**src/rtl/uart_frame_ctrl.sv**
```systemverilog
// UART upload sequencer: parses a 0x00-led image header and streams the pixel
// bytes into the frame buffer. Every other byte is forwarded as a command.
module uart_frame_ctrl #(
    parameter int ADDR_W      = 16,
    parameter int TIMEOUT_CYC = 1000000
) (
    input  logic              CLK,
    input  logic              RST,
    input  logic [7:0]        rx_data,
    input  logic              rx_valid,
    output logic [7:0]        cmd_out,
    output logic              cmd_valid,
    output logic              pix_en,
    output logic [7:0]        img_vres,
    output logic [7:0]        img_hres,
    output logic              fb_we,
    output logic [ADDR_W-1:0] fb_addr,
    output logic [7:0]        fb_wdata,
    output logic              frame_done,
    output logic              frame_err
);

    localparam int CNT_W = $clog2(TIMEOUT_CYC) + 1;

    typedef enum logic [1:0] {
        IDLE   = 2'd0,
        HDR_V  = 2'd1,
        HDR_H  = 2'd2,
        PIXELS = 2'd3
    } state_t;

    state_t             state_q, state_d;
    logic [CNT_W-1:0]   idle_cnt, idle_cnt_d;
    logic [ADDR_W-1:0]  pix_cnt, pix_cnt_d;
    logic [ADDR_W-1:0]  total, total_d;
    logic [15:0]        res_prod;
    logic               timeout;

    logic [7:0]         cmd_out_d;
    logic               cmd_valid_d;
    logic               pix_en_d;
    logic [7:0]         img_vres_d;
    logic [7:0]         img_hres_d;
    logic               fb_we_d;
    logic [ADDR_W-1:0]  fb_addr_d;
    logic [7:0]         fb_wdata_d;
    logic               frame_done_d;
    logic               frame_err_d;

    assign res_prod = {8'h00, img_vres} * {8'h00, rx_data};

    // Abort fires on the cycle in which the idle count would step onto
    // TIMEOUT_CYC-1; a byte arriving in that cycle still takes priority.
    assign timeout = (state_q != IDLE) && !rx_valid &&
                     (idle_cnt == CNT_W'(TIMEOUT_CYC - 2));

    always_comb begin
        state_d      = state_q;
        idle_cnt_d   = idle_cnt + CNT_W'(1);
        pix_cnt_d    = pix_cnt;
        total_d      = total;
        cmd_out_d    = cmd_out;
        cmd_valid_d  = 1'b0;
        img_vres_d   = img_vres;
        img_hres_d   = img_hres;
        fb_we_d      = 1'b0;
        fb_addr_d    = fb_addr;
        fb_wdata_d   = fb_wdata;
        frame_done_d = 1'b0;
        frame_err_d  = 1'b0;

        if (state_q == IDLE || rx_valid) begin
            idle_cnt_d = '0;
        end

        case (state_q)
            IDLE: begin
                if (rx_valid) begin
                    if (rx_data == 8'h00) begin
                        state_d = HDR_V;
                    end else begin
                        cmd_out_d   = rx_data;
                        cmd_valid_d = 1'b1;
                    end
                end
            end
            HDR_V: begin
                if (rx_valid) begin
                    img_vres_d = rx_data;
                    if (rx_data == 8'h00) begin
                        frame_err_d = 1'b1;
                        state_d     = IDLE;
                    end else begin
                        state_d = HDR_H;
                    end
                end
            end
            HDR_H: begin
                if (rx_valid) begin
                    img_hres_d = rx_data;
                    if (rx_data == 8'h00) begin
                        frame_err_d = 1'b1;
                        state_d     = IDLE;
                    end else begin
                        pix_cnt_d = '0;
                        total_d   = ADDR_W'(res_prod);
                        state_d   = PIXELS;
                    end
                end
            end
            PIXELS: begin
                if (rx_valid) begin
                    fb_we_d    = 1'b1;
                    fb_addr_d  = pix_cnt;
                    fb_wdata_d = rx_data;
                    pix_cnt_d  = pix_cnt + ADDR_W'(1);
                    if (pix_cnt == total - ADDR_W'(1)) begin
                        frame_done_d = 1'b1;
                        pix_cnt_d    = '0;
                        state_d      = IDLE;
                    end
                end
            end
            default: state_d = IDLE;
        endcase

        if (timeout) begin
            frame_err_d = 1'b1;
            pix_cnt_d   = '0;
            state_d     = IDLE;
        end

        pix_en_d = (state_d != IDLE);
    end

    always_ff @(posedge CLK) begin
        if (RST) begin
            state_q    <= IDLE;
            idle_cnt   <= '0;
            pix_cnt    <= '0;
            total      <= '0;
            cmd_out    <= '0;
            cmd_valid  <= 1'b0;
            pix_en     <= 1'b0;
            img_vres   <= '0;
            img_hres   <= '0;
            fb_we      <= 1'b0;
            fb_addr    <= '0;
            fb_wdata   <= '0;
            frame_done <= 1'b0;
            frame_err  <= 1'b0;
        end else begin
            state_q    <= state_d;
            idle_cnt   <= idle_cnt_d;
            pix_cnt    <= pix_cnt_d;
            total      <= total_d;
            cmd_out    <= cmd_out_d;
            cmd_valid  <= cmd_valid_d;
            pix_en     <= pix_en_d;
            img_vres   <= img_vres_d;
            img_hres   <= img_hres_d;
            fb_we      <= fb_we_d;
            fb_addr    <= fb_addr_d;
            fb_wdata   <= fb_wdata_d;
            frame_done <= frame_done_d;
            frame_err  <= frame_err_d;
        end
    end

endmodule

```
**config.mk**
```make
export PLATFORM = asap7
export DESIGN_NAME = uart_frame_ctrl
export DESIGN_NICKNAME = d
export VERILOG_FILES = /design/src/rtl/uart_frame_ctrl.sv
export SDC_FILE = /design/constraint.sdc
export NUM_CORES = 1
export LEC_CHECK = 0
export BUFFER_PORTS_ARGS = -buffer_cell BUFx2_ASAP7_75t_R
export CAP_MARGIN = 20
export CORE_MARGIN = 1
export CORE_UTILIZATION = 50
export CORNER = TC
export DETAILED_ROUTE_END_ITERATION = 7
export PLACE_DENSITY = 0.7
export RECOVER_POWER = 50
export SYNTH_ARGS = -nofsm -noshare
export SYNTH_HDL_FRONTEND = slang
export SYNTH_SLANG_ARGS = --single-unit
```
**constraint.sdc**
```tcl
# times in ps, capacitances in fF
create_clock -name CLK -period 971 [get_ports CLK]
set_clock_uncertainty 10 [all_clocks]
set_input_delay 145.65 -clock CLK [delete_from_list [all_inputs] [get_ports CLK]]
set_output_delay 145.65 -clock CLK [all_outputs]
set_load 1 [all_outputs]
```
Word level (Yosys, flattened, before mapping)
Cells that the tools add are included.
{"block": "totals", "mem_count": 0, "latch_bits": 0, "romBits": 0, "out_inout_bits": 53, "in_bits": 11, "register_bits": 108, "ramBits": 0}
{"block": "classes", "div": 0, "n_mux": 22, "n_shift": 0, "magnitude_cmp": 0, "mul": 1, "eq_ne": 8, "reduce_logical": 21, "bitwise": 4, "n_addsub": 3}
{"operator": "16-bit 2-to-1 mux", "count": 4}
{"operator": "16-bit case mux with 2 select lines", "count": 1}
{"operator": "21-bit by 1-bit adder with 21-bit output, second input constant", "count": 1}
{"operator": "21-bit by 20-bit equality test with 1-bit output, second input constant", "count": 1}
{"operator": "2-bit 2-to-1 mux", "count": 9}
{"operator": "16-bit by 1-bit adder with 16-bit output, second input constant", "count": 1}
{"operator": "16-bit equality test", "count": 1}
{"operator": "8-bit by 8-bit multiplier with 16-bit output", "count": 1}
{"operator": "16-bit by 1-bit subtractor with 16-bit output, second input constant", "count": 1}
{"operator": "8-bit logical NOT", "count": 1}
{"operator": "2-bit case mux with 4 select lines", "count": 1}
{"operator": "2-bit OR reduction", "count": 4}
{"operator": "1-bit 2-to-1 mux", "count": 7}
{"operator": "2-bit != test, second input constant", "count": 3}
{"operator": "2-bit AND reduction", "count": 3}
{"operator": "3-bit AND reduction", "count": 2}
{"operator": "2-bit nonzero test", "count": 3}
{"operator": "3-bit OR reduction", "count": 2}
{"operator": "2-bit equality test, second input constant", "count": 2}
{"operator": "1-bit NOT", "count": 4}
{"operator": "4-bit AND reduction", "count": 1}
{"operator": "2-bit by 1-bit equality test with 1-bit output, second input constant", "count": 1}
{"operator": "1-bit logical AND", "count": 2}
{"operator": "2-bit logical NOT", "count": 1}
{"operator": "2 further kinds", "count": 2}

Longest topological paths before layout
Gate-level depths: netlist of the first run.
{"block": "logic_depth", "ltp_word": 7, "depth_mapped": 18}

Worst setup path after synthesis of the first run
OpenSTA, ideal clock, no wires.
{"block": "synth_timing", "kind": "input port to flip-flop", "startpoint": "in rx_data[7]", "endpoint": "reg total[13]", "stages": 17, "path_buffers": 1, "setup_slack_ps": 207.3, "setup_time_ps": 20.1, "t_arrival_ps": 733.6, "path_cell_list": "BUFx2 > AND2x2 > XNOR2x2 > XNOR2x2 > FAx1 > INVx1 > FAx1 > INVx1 > FAx1 > AND2x2 > MAJx2 > OA31x2 > OR4x1 > OA22x2 > OA211x2 > XNOR2x2 > OA211x2"}
{"block": "synth_between", "elab_chain_cells": 3, "word_cells_on_any_way": 4, "classes_between": "1 x mul; 1 x bitwise; 2 x reduce/logical"}
{"item": "start, declared", "line": "9", "source": "input logic [7:0] rx_data,"}
{"item": "branches (longest 3 deep; another with 8-bit by 8-bit multiplier with 16-bit output)"}
{"item": "end signal, assigned", "line": "156", "source": "total <= total_d;"}
{"item": "end, declared", "line": "35", "source": "logic [ADDR_W-1:0] total, total_d;"}
Several ways; the timed one is not identified.
A chain may end at the register's enable or synchronous reset.

Worst setup path after layout of the first run
{"block": "layout_timing", "startpoint": "reg img_vres[7]", "endpoint": "reg total[13]"}
{"block": "layout_between", "elab_chain_cells": 1}
{"item": "start, declared", "line": "14", "source": "output logic [7:0] img_vres,"}
{"item": "start signal, assigned", "line": "160", "source": "img_vres <= img_vres_d;"}
{"item": "8-bit by 8-bit multiplier with 16-bit output", "line": "50", "source": "assign res_prod = {8'h00, img_vres} * {8'h00, rx_data};"}
Every way passes these cells.

==> report_table.html, run 1 <==
<table>
<tr><th>Metric</th><th>Value</th></tr>
<tr><th colspan="2">Outcome</th></tr>
<tr><td>Result of the run</td><td>complete, no violations</td></tr>
<tr><th colspan="2">Logic synthesis</th></tr>
<tr><td>Synth Register Bits</td><td>108</td></tr>
<tr><td>Cell area after synthesis</td><td>about 100 sq um</td></tr>
<tr><td>Mean post-synth cell area</td><td>about 0.12 sq um</td></tr>
<tr><td>Syn Inst Count</td><td>between 800 and 900</td></tr>
<tr><td>Syn nets</td><td>874</td></tr>
<tr><td>Count of yosys warnings during synthesis</td><td>1</td></tr>
<tr><td>Arithmetic-cell share of the synthesized area counting full adders, half adders and majority gates</td><td>0.0820</td></tr>
<tr><td>Area fraction in and, or, nand and nor cells after synthesis</td><td>0.275</td></tr>
<tr><td>Synthesized-area fraction occupied by ao, oa, aoi and oai cells</td><td>0.146</td></tr>
<tr><td>Sequential cell area fraction in the yosys report</td><td>0.308</td></tr>
<tr><td>Dominant combinational cell family by area after synthesis</td><td>simple AND/OR/NAND/NOR gates</td></tr>
<tr><td>Distinct cell type count after synthesis</td><td>31</td></tr>
<tr><td>Xor/xnor cell area share of the yosys netlist</td><td>0.107</td></tr>
<tr><th colspan="2">Clock tree</th></tr>
<tr><td>Cts-stage hold buffer count</td><td>0</td></tr>
<tr><td>Htree depth</td><td>3</td></tr>
<tr><td>Clock tree from TritonCTS</td><td>built</td></tr>
<tr><td>Clock insertion delay at the later pin of the skew report</td><td>between 60 and 70 ps</td></tr>
<tr><td>Clock net sink count</td><td>between 100 and 150</td></tr>
<tr><td>Maximum number of buffers from clock root to sink</td><td>2</td></tr>
<tr><td>Post-CTS Resized</td><td>0</td></tr>
<tr><td>Clk root buf</td><td>BUFx4</td></tr>
<tr><td>Total setup buffers inserted after CTS</td><td>0</td></tr>
<tr><td>Total clock buffers created by CTS</td><td>9</td></tr>
<tr><td>Worst-path clk slew</td><td>35 ps</td></tr>
<tr><th colspan="2">Layout</th></tr>
<tr><td>Most frequent standard cell in the layout excluding fill and tap cells</td><td>INVx1</td></tr>
<tr><td># diodes</td><td>0</td></tr>
<tr><td>Filler-free cell count of the finished design</td><td>between 900 and 1,000</td></tr>
<tr><td>Net count of the finished layout</td><td>around 910</td></tr>
<tr><td>Layout cell share with drive strength beyond 1</td><td>0.407</td></tr>
<tr><td>Leading cell types in the layout, fill and taps excluded</td><td>124 x INVx1, 108 x DFFHQNx1, 79 x AND2x2, 75 x NAND2x1, 66 x OA211x2</td></tr>
<tr><td>Synth-to-layout area growth</td><td>6.52%</td></tr>
<tr><th colspan="2">Run</th></tr>
<tr><td>Max_cap viols</td><td>0</td></tr>
<tr><th colspan="2">Global routing</th></tr>
<tr><td>Busiest metal layer after global routing</td><td>M2</td></tr>
<tr><td>Wire length of the first global-routing pass</td><td>about 2900 um</td></tr>
<tr><td>Total grt overflow</td><td>0</td></tr>
<tr><td>GRT Util Overall</td><td>0.0813</td></tr>
<tr><td>Global-route track usage on M2</td><td>0.197</td></tr>
<tr><td>M4 global-route usage</td><td>0.0222</td></tr>
<tr><td>Number of global-route vias before repair</td><td>slightly above 6,000</td></tr>
<tr><td>M3 demand-to-capacity share in global routing</td><td>0.157</td></tr>
<tr><td>Largest net degree at the start of global routing</td><td>43</td></tr>
<tr><th colspan="2">Critical path</th></tr>
<tr><td>Worst setup endpoint</td><td>total[13]</td></tr>
<tr><td>Setup CP Type</td><td>reg2reg</td></tr>
<tr><td>Length in cells of the worst reg-to-reg path</td><td>16</td></tr>
<tr><td>Origin of the worst setup path</td><td>img_vres[7]</td></tr>
<tr><td>Crit start category</td><td>flip-flop</td></tr>
<tr><td>RR Endpoint</td><td>total[13]</td></tr>
<tr><td>Critical-path maximum fanout</td><td>9</td></tr>
<tr><td>Worst reg2reg setup slack</td><td>between 200 and 250 ps</td></tr>
<tr><td>Launch point of the worst reg-to-reg path</td><td>img_vres[7]</td></tr>
<tr><td>Arrival time at the worst endpoint</td><td>~800 ps</td></tr>
<tr><td>Crit end category</td><td>flip-flop</td></tr>
<tr><td>Data required time of the critical path</td><td>~1000 ps</td></tr>
<tr><th colspan="2">Floorplan</th></tr>
<tr><td>Row cnt</td><td>52</td></tr>
<tr><td>Ports placed on the boundary</td><td>64</td></tr>
<tr><td>Area of the die</td><td>about 270 sq um</td></tr>
<tr><td>Initial Util</td><td>0.511</td></tr>
<tr><td>Chip Width</td><td>around 16 um</td></tr>
<tr><td>Area of the core</td><td>roughly 200 sq um</td></tr>
<tr><td>Die Span Y</td><td>around 16 um</td></tr>
<tr><th colspan="2">Drt</th></tr>
<tr><td>Detailed-router iteration count before antenna repair</td><td>4</td></tr>
<tr><td>Routed vias</td><td>approximately 6,600</td></tr>
<tr><td>DRC errors left</td><td>0</td></tr>
<tr><td>Starting DRT DRC Count</td><td>around 170</td></tr>
<tr><td>Ratio of routed vias to standard cells</td><td>roughly 6.8</td></tr>
<tr><td>Antenna-violating nets left</td><td>0</td></tr>
<tr><td>Total routed wirelength</td><td>1730 um</td></tr>
<tr><td>Average wire length per cell after detail routing</td><td>1.78 um</td></tr>
<tr><th colspan="2">STA</th></tr>
<tr><td>Peak Freq</td><td>roughly 1.3 GHz</td></tr>
<tr><td>Crit path time final</td><td>roughly 760 ps</td></tr>
<tr><td>Fin. max-slew vios</td><td>0</td></tr>
<tr><td>Aggregate negative setup slack</td><td>0 ps</td></tr>
<tr><td>Slew at the pin with the worst max-slew slack</td><td>roughly 170 ps</td></tr>
<tr><td>Setup repair after global routing missed its margin</td><td>false</td></tr>
<tr><td>Number of failing setup endpoints in the final timing report</td><td>0</td></tr>
<tr><td>Final count of hold timing violations</td><td>0</td></tr>
<tr><td>Final worst-path setup slack</td><td>between 200 and 250 ps</td></tr>
<tr><td>Slew Limit Headroom</td><td>0.470</td></tr>
<tr><td>Final period util</td><td>0.781</td></tr>
<tr><th colspan="2">Power and ir drop</th></tr>
<tr><td>Power per unit of standard cell area</td><td>around 2000 nW/um^2</td></tr>
<tr><td>Peak supply drop</td><td>~0.65 mV</td></tr>
<tr><td>P_leak</td><td>approximately 120 nW</td></tr>
<tr><th colspan="2">Place</th></tr>
<tr><td>Setup Slack @ Placement</td><td>approximately 150 ps</td></tr>
<tr><td>Final weighted congestion in routability-driven placement</td><td>0.548</td></tr>
<tr><td>Port-buffer cells</td><td>63</td></tr>
<tr><td>Sum of net half-perimeters after detailed placement</td><td>~1300 um</td></tr>
<tr><td>Dpl cells</td><td>~960</td></tr>
<tr><th colspan="2">Hold path</th></tr>
<tr><td>HP Class</td><td>reg2reg</td></tr>
</table>
==> metrics by stage <==
stage | hold slack [ps] | total power (W) | util | area (sq um)
floorplan | 53.8 | 0.000145 | - | 102
CTS | 55.0 | 0.000219 | 0.544 | 109
global placement | 55.8 | 0.000147 | 0.535 | 107
detailed placement | 55.7 | 0.000147 | 0.535 | 107
finish | 54.7 | 0.000218 | 0.544 | 109
global route | 57.0 | 0.000223 | 0.544 | 109
==> worst max-delay path, cell delays in order, from the launching register on <==
cell,delay (ps)
DFFHQNx1,75
INVx1,46
AND2x2,35
FAx1,41
INVx1,20
FAx1,47
INVx1,19
FAx1,75
INVx1,18
FAx1,109
AND2x2,48
OA31x2,29
OR4x1,47
OA22x2,29
OA211x2,38
XNOR2x2,31
OA211x2,24
==> synth_stat cells <==
master	number	area, sq um
XOR2x2	22	3.53
AND4x1	6	0.612
AO32x1	1	0.117
OA221x2	2	0.467
OR2x2	28	2.45
OA31x2	1	0.219
AND5x1	6	0.700
AND2x2	79	6.91
DFFHQNx1	108	31.5
NAND2x1	75	6.56
FAx1	34	6.94
OR4x1	14	1.43
BUFx3	1	0.0875
AND3x1	49	4.29
AO21x1	21	1.84
XNOR2x2	46	7.38
AO22x1	2	0.262
AO221x1	2	0.292
OA21x2	16	1.63
OR5x1	7	0.816
OA22x2	2	0.292
MAJx2	11	1.44
AOI21x1	3	0.350
BUFx2	40	2.92
OA211x2	66	7.70
AOI211x1	2	0.350
NOR3x1	1	0.160
OR3x1	27	2.36
NOR2x1	21	1.84
OAI21x1	12	1.40
INVx1	124	5.42
==> sequential cells by signal (all words and copies together), names as in the netlist <==
| name | count |
|---|---|
| fb_addr | 16 |
| frame_err | 1 |
| cmd_valid | 1 |
| img_vres | 8 |
| pix_cnt | 16 |
| pix_en | 1 |
| idle_cnt | 21 |
| fb_wdata | 8 |
| state_q | 2 |
| cmd_out | 8 |
| img_hres | 8 |
| total | 16 |
| frame_done | 1 |
| fb_we | 1 |
==> report_power, final <==
group / internal, W / switching, W
sequential: 0.000131 / 0.000000259
clock: 0.0000303 / 0.0000463
combinational: 0.00000326 / 0.00000629
total: 0.000165 / 0.0000529
==> per-layer routing <==
metal | share of wire | wire length [um] | vias up
M1 | - | - | 2707
M3 | 0.48 | 827 | 234
M2 | 0.43 | 747 | 3666
M7 | 0 | 0 | -
M4 | 0.064 | 110 | 42
M5 | 0.025 | 44 | 0
M6 | 0 | 0 | 0
==> final cells by class <==
type                            instances  area (sq um)
Fill cell                            1096          91.2
Clock inverter                          4         0.452
Sequential cell                       108          31.5
Clock buffer                           12          1.44
Tap cell                              104          3.03
Timing Repair Buffer                   65          4.74
Multi-Input combinational cell        556          62.3
Inverter                              124          5.42
==> how the worst min path moves through the flow <==
stage / from / slack (ps) / depth (start not counted) / endpoint
final: idle_cnt[19] / 55 / 2 / idle_cnt[19]
after floorplan: idle_cnt[19] / 54 / 2 / idle_cnt[19]
after global placement: idle_cnt[19] / 56 / 2 / idle_cnt[19]
after detailed placement: idle_cnt[19] / 56 / 2 / idle_cnt[19]
after global routing: idle_cnt[19] / 57 / 2 / idle_cnt[19]
after CTS: idle_cnt[19] / 55 / 2 / idle_cnt[19]
==> kinds of logic after synthesis <==
kind of cell / Yosys count
compound gates: 130
simple gates: 313
flops: 108
xor+xnor: 68
fa+ha+maj: 45
buf+inv: 165
(Power assumes the default switching activity.)
==> inputs of run 2 (changes only) <==
Settings changed: PLACE_DENSITY 0.7 to 0.73.
Clock period 971 ps to 620 ps, I/O delays scaled along.
==> report_table.html, run 2 (same netlist as run 1, synthesis figures left out) <==
<table>
<tr><th>Metric</th><th>Value</th></tr>
<tr><th colspan="2">Run</th></tr>
<tr><td>Max_cap viols</td><td>0</td></tr>
<tr><th colspan="2">Clock tree</th></tr>
<tr><td>Clock insertion delay at the later pin of the skew report</td><td>around 71 ps</td></tr>
<tr><td>Clock tree from TritonCTS</td><td>built</td></tr>
<tr><td>Worst-path clk slew</td><td>around 37 ps</td></tr>
<tr><td>Cts-stage hold buffer count</td><td>0</td></tr>
<tr><td>Htree depth</td><td>3</td></tr>
<tr><td>Total clock buffers created by CTS</td><td>9</td></tr>
<tr><td>Clk root buf</td><td>BUFx4</td></tr>
<tr><td>Clock net sink count</td><td>108</td></tr>
<tr><td>Maximum number of buffers from clock root to sink</td><td>2</td></tr>
<tr><th colspan="2">Power and ir drop</th></tr>
<tr><td>Peak supply drop</td><td>1.79 mV</td></tr>
<tr><td>P_leak</td><td>138 nW</td></tr>
<tr><td>Power per unit of standard cell area</td><td>slightly above 3000 nW/um^2</td></tr>
<tr><th colspan="2">STA</th></tr>
<tr><td>Peak Freq</td><td>around 1.5 GHz</td></tr>
<tr><td>Slew Limit Headroom</td><td>0.555</td></tr>
<tr><td>Final worst-path setup slack</td><td>-26.7 ps</td></tr>
<tr><td>Final count of hold timing violations</td><td>0</td></tr>
<tr><td>Setup repair after global routing missed its margin</td><td>true</td></tr>
<tr><td>Crit path time final</td><td>around 650 ps</td></tr>
<tr><td>Final period util</td><td>1.04</td></tr>
<tr><td>Hold WS</td><td>slightly below 40 ps</td></tr>
<tr><td>Fin. max-slew vios</td><td>0</td></tr>
<tr><td>Slew at the pin with the worst max-slew slack</td><td>between 100 and 150 ps</td></tr>
<tr><td>Number of failing setup endpoints in the final timing report</td><td>3</td></tr>
<tr><th colspan="2">Layout</th></tr>
<tr><td>Number of flip-flops in the largest register</td><td>21</td></tr>
<tr><td>Filler Cell Count</td><td>approximately 1,100</td></tr>
<tr><td>Net count of the finished layout</td><td>1,014</td></tr>
<tr><td># diodes</td><td>0</td></tr>
<tr><td>Synth-to-layout area growth</td><td>17.0%</td></tr>
<tr><td>Register ranked first by flip-flop count</td><td>idle_cnt</td></tr>
<tr><td>Leading cell types in the layout, fill and taps excluded</td><td>117 x INVx1, 108 x DFFHQNx1, 100 x BUFx3, 75 x NAND2x1, 73 x AND2x2</td></tr>
<tr><td>Most frequent standard cell in the layout excluding fill and tap cells</td><td>INVx1</td></tr>
<tr><td>Layout cell share with drive strength beyond 1</td><td>0.478</td></tr>
<tr><td>Final cell area excluding filler cells</td><td>~120 sq um</td></tr>
<tr><td>Core utilization of the finished layout</td><td>0.598</td></tr>
<tr><th colspan="2">Critical path</th></tr>
<tr><td>Arrival time at the worst endpoint</td><td>slightly below 700 ps</td></tr>
<tr><td>Max stage delay cell, worst path</td><td>DFFHQNx1</td></tr>
<tr><td>Crit path cell chain</td><td>INVx2 -&gt; BUFx3 -&gt; AND2x4 -&gt; FAx1 -&gt; INVx1 -&gt; FAx1 -&gt; INVx1 -&gt; FAx1 -&gt; INVx1 -&gt; FAx1 -&gt; BUFx3 -&gt; OA221x2 -&gt; OA31x2 -&gt; OR4x1 -&gt; OA22x2 -&gt; OA211x2 -&gt; XNOR2x2 -&gt; OA211x2</td></tr>
<tr><td>Setup CP Type</td><td>reg2reg</td></tr>
<tr><td>Length in cells of the worst reg-to-reg path</td><td>18</td></tr>
<tr><td>Data required time of the critical path</td><td>roughly 670 ps</td></tr>
<tr><td>Crit-path most repeated cell</td><td>FAx1</td></tr>
<tr><td>Crit end category</td><td>flip-flop</td></tr>
<tr><td>Delay contributed by the slowest stage of the critical path</td><td>64 ps</td></tr>
<tr><td>Critical-path maximum fanout</td><td>4</td></tr>
<tr><td>Crit start category</td><td>flip-flop</td></tr>
<tr><th colspan="2">Global routing</th></tr>
<tr><td>GRT Util Overall</td><td>0.0878</td></tr>
<tr><td>Largest net degree at the start of global routing</td><td>67</td></tr>
<tr><td>Wire length of the first global-routing pass</td><td>between 3000 and 4000 um</td></tr>
<tr><td>Total grt overflow</td><td>0</td></tr>
<tr><td>Number of global-route vias before repair</td><td>6,616</td></tr>
<tr><th colspan="2">Hold path</th></tr>
<tr><td>Worst Hold Depth</td><td>2</td></tr>
<tr><td>HP Class</td><td>in2reg</td></tr>
<tr><th colspan="2">Place</th></tr>
<tr><td>Port-buffer cells</td><td>63</td></tr>
<tr><td>Sum of net half-perimeters after detailed placement</td><td>between 1000 and 1500 um</td></tr>
<tr><td>Post-placement cell area</td><td>approximately 120 sq um</td></tr>
<tr><td>Setup Slack @ Placement</td><td>-76.4 ps</td></tr>
<tr><td>Final weighted congestion in routability-driven placement</td><td>about 0.56</td></tr>
<tr><th colspan="2">Drt</th></tr>
<tr><td>Detailed-router iteration count before antenna repair</td><td>4</td></tr>
<tr><td>Ratio of routed vias to standard cells</td><td>6.71</td></tr>
<tr><td>Antenna-violating nets left</td><td>0</td></tr>
<tr><td>Average wire length per cell after detail routing</td><td>1.75 um</td></tr>
<tr><td>Starting DRT DRC Count</td><td>about 180</td></tr>
<tr><td>DRC errors left</td><td>0</td></tr>
<tr><td>Total routed wirelength</td><td>between 1500 and 2000 um</td></tr>
<tr><td>Routed vias</td><td>between 7,000 and 8,000</td></tr>
<tr><th colspan="2">Outcome</th></tr>
<tr><td>Result of the run</td><td>finished with violations</td></tr>
<tr><td>Failing checks</td><td>negative setup slack</td></tr>
<tr><th colspan="2">Floorplan</th></tr>
<tr><td>Area of the core</td><td>roughly 200 sq um</td></tr>
<tr><td>Area of the die</td><td>about 270 sq um</td></tr>
<tr><td>Chip Width</td><td>16.3 um</td></tr>
<tr><td>Initial Util</td><td>0.511</td></tr>
<tr><td>Die Span Y</td><td>about 16 um</td></tr>
<tr><td>Row cnt</td><td>52</td></tr>
<tr><td>Ports placed on the boundary</td><td>64</td></tr>
</table>
[run 2: changes by cell type in the layout (fill, tap and decap cells not counted)]
cell	before	now
BUFx3	0	100
INVx1	124	117
INVx2	0	7
AND2x2	79	73
AND2x4	0	6
BUFx6f	0	5
INVx5	3	0
BUFx24	0	2
BUFx4f	1	3
BUFx10	2	1
CKINVDCx6p67	0	1
INVx8	1	0
[run 2: repair_timing]
item / in CTS / in global routing
pin swaps: 21 / 17
endpoints found under the setup margin: 4 / 5
endpoints found under the hold margin: 0 / 0
resized for setup: 7 / 0
setup buffers: 11 / 7
[run 2: path summary, 6_finish.rpt]
path         slack [ps]            to         start
max reg2reg         -27     total[13]   img_vres[5]
max                 -27     total[13]   img_vres[5]
min                  39      total[0]           RST
min reg2reg          56  idle_cnt[19]  idle_cnt[19]
[run 2: worst max-delay path, delay by kind of cell, from the launching register on]
family	cells	cell delay, ps
buffers and inverters	6	122
DFF	1	64
AOI/OAI and AO/OA	5	156
and+or+nand+nor	2	64
adders and majority gates	4	184
xor gates and xnor gates	1	29
[run 2: cell type report]
cell class,count,area (sq um),area share
inverter,124,5.53,0.0462
clock buffer,15,2.35,0.0196
timing repair buffer,170,14.2,0.119
tap,104,3.03,0.0253
clock inverter,1,0.350,0.00292
sequential,108,31.5,0.263
multi-input combinational,556,62.7,0.524
[run 2: where the power goes]
part / internal, W / switching (W) / total [W]
logic: 0.00000837 / 0.0000111 / 0.0000196
clock network: 0.0000753 / 0.0000720 / 0.000147
registers: 0.000206 / 0.000000385 / 0.000206
[run 2: per-stage QoR]
stage / power, W / cells / setup TNS (ps)
after global placement: 0.000235 / 1046 / -266
after floorplan: 0.000228 / 829 / -151
after global routing: 0.000380 / 1078 / -211
final: 0.000373 / 1078 / -67.6
after CTS: 0.000373 / 1072 / -76.7
after detailed placement: 0.000235 / 1046 / -290
[run 2: metal layers]
metal  GRT usage  wire [um]  up-vias  share of wire
M4        0.0173        156       40          0.083
M1             -          -     2917              -
M5        0.0226         45        0          0.024
M6             0          0        0              0
M7             0          0        -              0
M2         0.215        774     3990           0.41
M3         0.173        912      288           0.48
==> inputs of run 3 (changes only) <==
Settings changed: ABC_AREA from default to 1.
==> report_table.html, run 3 <==
<table>
<tr><th>Metric</th><th>Value</th></tr>
<tr><th colspan="2">Outcome</th></tr>
<tr><td>Result of the run</td><td>complete, no violations</td></tr>
<tr><th colspan="2">Logic synthesis</th></tr>
<tr><td>List of most frequent post-synthesis cells</td><td>177 x INVx1, 108 x DFFHQNx1, 103 x OA21x2, 99 x NOR2x1, 72 x NAND2x1</td></tr>
<tr><td>Syn nets</td><td>about 970</td></tr>
<tr><td>Most area-hungry cell type in the Yosys netlist</td><td>DFFHQNx1</td></tr>
<tr><td>Cell area after synthesis</td><td>roughly 110 sq um</td></tr>
<tr><td>Distinct cell type count after synthesis</td><td>38</td></tr>
<tr><td>Count of yosys warnings during synthesis</td><td>1</td></tr>
<tr><td>Synth Register Bits</td><td>108</td></tr>
<tr><td>Area fraction in and, or, nand and nor cells after synthesis</td><td>0.273</td></tr>
<tr><td>Most area-consuming cells after synthesis</td><td>DFFHQNx1 29%, OA21x2 9.5%, NOR2x1 7.9%</td></tr>
<tr><td>Mean post-synth cell area</td><td>0.120 sq um</td></tr>
<tr><td>Ys async rst share</td><td>0</td></tr>
<tr><td>Syn Inst Count</td><td>a little over 900</td></tr>
<tr><td>Main synth FF type</td><td>DFFHQNx1</td></tr>
<tr><td>Arithmetic-cell share of the synthesized area counting full adders, half adders and majority gates</td><td>0.0642</td></tr>
<tr><td>Library cell with the highest instance count after synthesis</td><td>INVx1</td></tr>
<tr><td>Synthesized-area fraction occupied by ao, oa, aoi and oai cells</td><td>0.187</td></tr>
<tr><td>Sequential cell area fraction in the yosys report</td><td>0.286</td></tr>
<tr><td>Fraction of post-synthesis cell area in the top cell type by area</td><td>0.286</td></tr>
<tr><td>Dominant combinational cell family by area after synthesis</td><td>simple AND/OR/NAND/NOR gates</td></tr>
<tr><td>Xor/xnor cell area share of the yosys netlist</td><td>0.0905</td></tr>
<tr><th colspan="2">Critical path</th></tr>
<tr><td>Critical-path maximum fanout</td><td>3</td></tr>
<tr><td>Setup CP Type</td><td>reg2reg</td></tr>
<tr><td>Worst reg2reg setup slack</td><td>7 ps</td></tr>
<tr><td>Launch point of the worst reg-to-reg path</td><td>img_vres[1]</td></tr>
<tr><td>RR Endpoint</td><td>total[13]</td></tr>
<tr><td>Data required time of the critical path</td><td>approximately 680 ps</td></tr>
<tr><td>Arrival time at the worst endpoint</td><td>roughly 670 ps</td></tr>
<tr><td>Crit end category</td><td>flip-flop</td></tr>
<tr><td>Crit start category</td><td>flip-flop</td></tr>
<tr><td>Length in cells of the worst reg-to-reg path</td><td>21</td></tr>
<tr><th colspan="2">Floorplan</th></tr>
<tr><td>Chip Width</td><td>16.8 um</td></tr>
<tr><td>Area of the die</td><td>284 sq um</td></tr>
<tr><td>Area of the core</td><td>approximately 220 sq um</td></tr>
<tr><td>Die Span Y</td><td>16.8 um</td></tr>
<tr><td>Ports placed on the boundary</td><td>between 60 and 70</td></tr>
<tr><td>Initial Util</td><td>0.510</td></tr>
<tr><td>Row cnt</td><td>54</td></tr>
<tr><th colspan="2">STA</th></tr>
<tr><td>Crit path time final</td><td>613 ps</td></tr>
<tr><td>Final period util</td><td>0.989</td></tr>
<tr><td>Peak Freq</td><td>about 1.6 GHz</td></tr>
<tr><td>Final count of hold timing violations</td><td>0</td></tr>
<tr><td>Slew Limit Headroom</td><td>0.483</td></tr>
<tr><td>Hold WS</td><td>40.1 ps</td></tr>
<tr><td>Final worst-path setup slack</td><td>roughly 6.7 ps</td></tr>
<tr><td>Number of failing setup endpoints in the final timing report</td><td>0</td></tr>
<tr><td>Setup repair after global routing missed its margin</td><td>true</td></tr>
<tr><td>Fin. max-slew vios</td><td>0</td></tr>
<tr><td>Slew at the pin with the worst max-slew slack</td><td>~170 ps</td></tr>
<tr><th colspan="2">Power and ir drop</th></tr>
<tr><td>Peak supply drop</td><td>1.21 mV</td></tr>
<tr><td>Power per unit of standard cell area</td><td>approximately 2800 nW/um^2</td></tr>
<tr><td>P_leak</td><td>around 140 nW</td></tr>
<tr><th colspan="2">Run</th></tr>
<tr><td>Max_cap viols</td><td>0</td></tr>
<tr><th colspan="2">Clock tree</th></tr>
<tr><td>Clk root buf</td><td>BUFx4</td></tr>
<tr><td>Worst-path clk slew</td><td>approximately 38 ps</td></tr>
<tr><td>Clock net sink count</td><td>approximately 110</td></tr>
<tr><td>Maximum number of buffers from clock root to sink</td><td>2</td></tr>
<tr><td>Cts-stage hold buffer count</td><td>0</td></tr>
<tr><td>Total clock buffers created by CTS</td><td>9</td></tr>
<tr><td>Clock insertion delay at the later pin of the skew report</td><td>around 72 ps</td></tr>
<tr><td>Clock tree from TritonCTS</td><td>built</td></tr>
<tr><td>Htree depth</td><td>3</td></tr>
<tr><th colspan="2">Place</th></tr>
<tr><td>Sum of net half-perimeters after detailed placement</td><td>1560 um</td></tr>
<tr><td>Setup Slack @ Placement</td><td>-61.1 ps</td></tr>
<tr><td>Final weighted congestion in routability-driven placement</td><td>around 0.56</td></tr>
<tr><td>Port-buffer cells</td><td>63</td></tr>
<tr><th colspan="2">Drt</th></tr>
<tr><td>Total routed wirelength</td><td>1930 um</td></tr>
<tr><td>Routed vias</td><td>around 7,400</td></tr>
<tr><td>M4 routed wirelength</td><td>approximately 130 um</td></tr>
<tr><td>Starting DRT DRC Count</td><td>roughly 180</td></tr>
<tr><td>Ratio of routed vias to standard cells</td><td>about 6.4</td></tr>
<tr><td>M3 Routed Length</td><td>just under 1000 um</td></tr>
<tr><td>DRC errors left</td><td>0</td></tr>
<tr><td>Antenna-violating nets left</td><td>0</td></tr>
<tr><td>M2 WL</td><td>between 700 and 800 um</td></tr>
<tr><td>Detailed-router iteration count before antenna repair</td><td>3</td></tr>
<tr><td>Average wire length per cell after detail routing</td><td>about 1.7 um</td></tr>
<tr><th colspan="2">Layout</th></tr>
<tr><td>Register ranked first by flip-flop count</td><td>idle_cnt</td></tr>
<tr><td>Number of flip-flops in the largest register</td><td>21</td></tr>
<tr><td>Synth-to-layout area growth</td><td>13.8%</td></tr>
<tr><td>Leading cell types in the layout, fill and taps excluded</td><td>173 x INVx1, 107 x DFFHQNx1, 103 x OA21x2, 95 x NOR2x1, 82 x BUFx3</td></tr>
<tr><td>Filler Cell Count</td><td>1,171</td></tr>
<tr><td># diodes</td><td>0</td></tr>
<tr><td>Most frequent standard cell in the layout excluding fill and tap cells</td><td>INVx1</td></tr>
<tr><td>Layout cell share with drive strength beyond 1</td><td>0.387</td></tr>
<tr><td>Net count of the finished layout</td><td>roughly 1,100</td></tr>
<tr><td>Core utilization of the finished layout</td><td>0.581</td></tr>
<tr><th colspan="2">Hold path</th></tr>
<tr><td>Endpoint of the worst hold-timing path</td><td>fb_wdata[5]</td></tr>
<tr><td>Origin of the worst min-delay path</td><td>rx_data[5]</td></tr>
<tr><td>HP Class</td><td>in2reg</td></tr>
<tr><td>Worst Hold Depth</td><td>2</td></tr>
<tr><th colspan="2">Global routing</th></tr>
<tr><td>GRT Util Overall</td><td>0.0859</td></tr>
<tr><td>Number of global-route vias before repair</td><td>roughly 7,100</td></tr>
<tr><td>Wire length of the first global-routing pass</td><td>3230 um</td></tr>
<tr><td>Total grt overflow</td><td>0</td></tr>
<tr><td>Largest net degree at the start of global routing</td><td>40</td></tr>
</table>
==> run 3: cells by family (layout without fill, tap and decap cells) <==
family,Yosys count,in the layout
AND/OR/NAND/NOR,304,304
buffers and inverters,217,349
AO/OA/AOI/OAI,195,195
flip-flops,108,108
XOR/XNOR,62,62
adder cells (fa/ha/maj),35,35
==> run 3: what timing repair did <==
item,CTS,global route
setup buffers,7,6
gates resized for setup,0,5
pin swaps,18,24
endpoints found under the setup margin,4,4
==> run 3: worst max path at each step <==
| stage | depth (start not counted) | slack (ps) | end | from |
|---|---|---|---|---|
| 2_1_floorplan | 20 | -40 | total[14] | rx_data[4] |
| 3_3_place_gp | 20 | -55 | total[14] | rx_data[3] |
| 6_report | 21 | 7 | total[13] | img_vres[1] |
| 3_5_place_dp | 20 | -61 | total[14] | rx_data[3] |
| 5_1_grt | 22 | -14 | total[14] | img_vres[1] |
| 4_1_cts | 18 | 0.3 | total[14] | img_vres[4] |
==> run 3: area by class of cell <==
cell class / instances / area [sq um] / share of cell area
inverters: 181 / 8.40 / 0.0670
clock buffers: 9 / 0.919 / 0.00733
flip-flops and latches: 108 / 31.5 / 0.251
clock inverters: 7 / 0.831 / 0.00663
well taps: 108 / 3.15 / 0.0251
multi-input cells: 596 / 67.8 / 0.541
repair buffers: 152 / 12.7 / 0.101
==> run 3: per-layer routing <==
layer  part of all wire  global-route usage  up-vias
M1                    -                   -     3059
M2                 0.40               0.199     4069
M3                 0.50               0.177      273
M4                0.070              0.0181       48
M5                0.026              0.0231        0
M6                    0                   0        0
M7                    0                   0        -
==> run 3: per-stage QoR <==
step,setup TNS [ps],cells,power [W],cell area (sq um)
2_1_floorplan,-95.4,921,0.000231,111
3_3_place_gp,-218,1132,0.000238,122
3_5_place_dp,-253,1132,0.000238,122
4_1_cts,0,1155,0.000347,125
5_1_grt,-32.2,1161,0.000354,125
6_report,0,1161,0.000345,125
==> run 3: power breakdown <==
part / switching [W] / total (W) / internal [W]
registers: 0.000000324 / 0.000206 / 0.000205
clock network: 0.0000814 / 0.000117 / 0.0000351
logic: 0.0000137 / 0.0000228 / 0.00000899
==> run 3: worst max-delay path, cell delays in order (launching register included) <==
cell and delay [ps]:
DFFHQNx1 65, BUFx6f 24, BUFx6f 17, NOR2x2 10, AO21x1 25, OA21x2 19
XOR2x2 36, FAx1 40, INVx1 18, FAx1 39, INVx1 19, FAx1 55
BUFx3 27, XNOR2x2 33, NOR2x1 10, AO21x1 24, AO21x1 22, OA21x2 18
AO21x1 24, NAND2x1 14, XNOR2x2 37, OA21x2 23
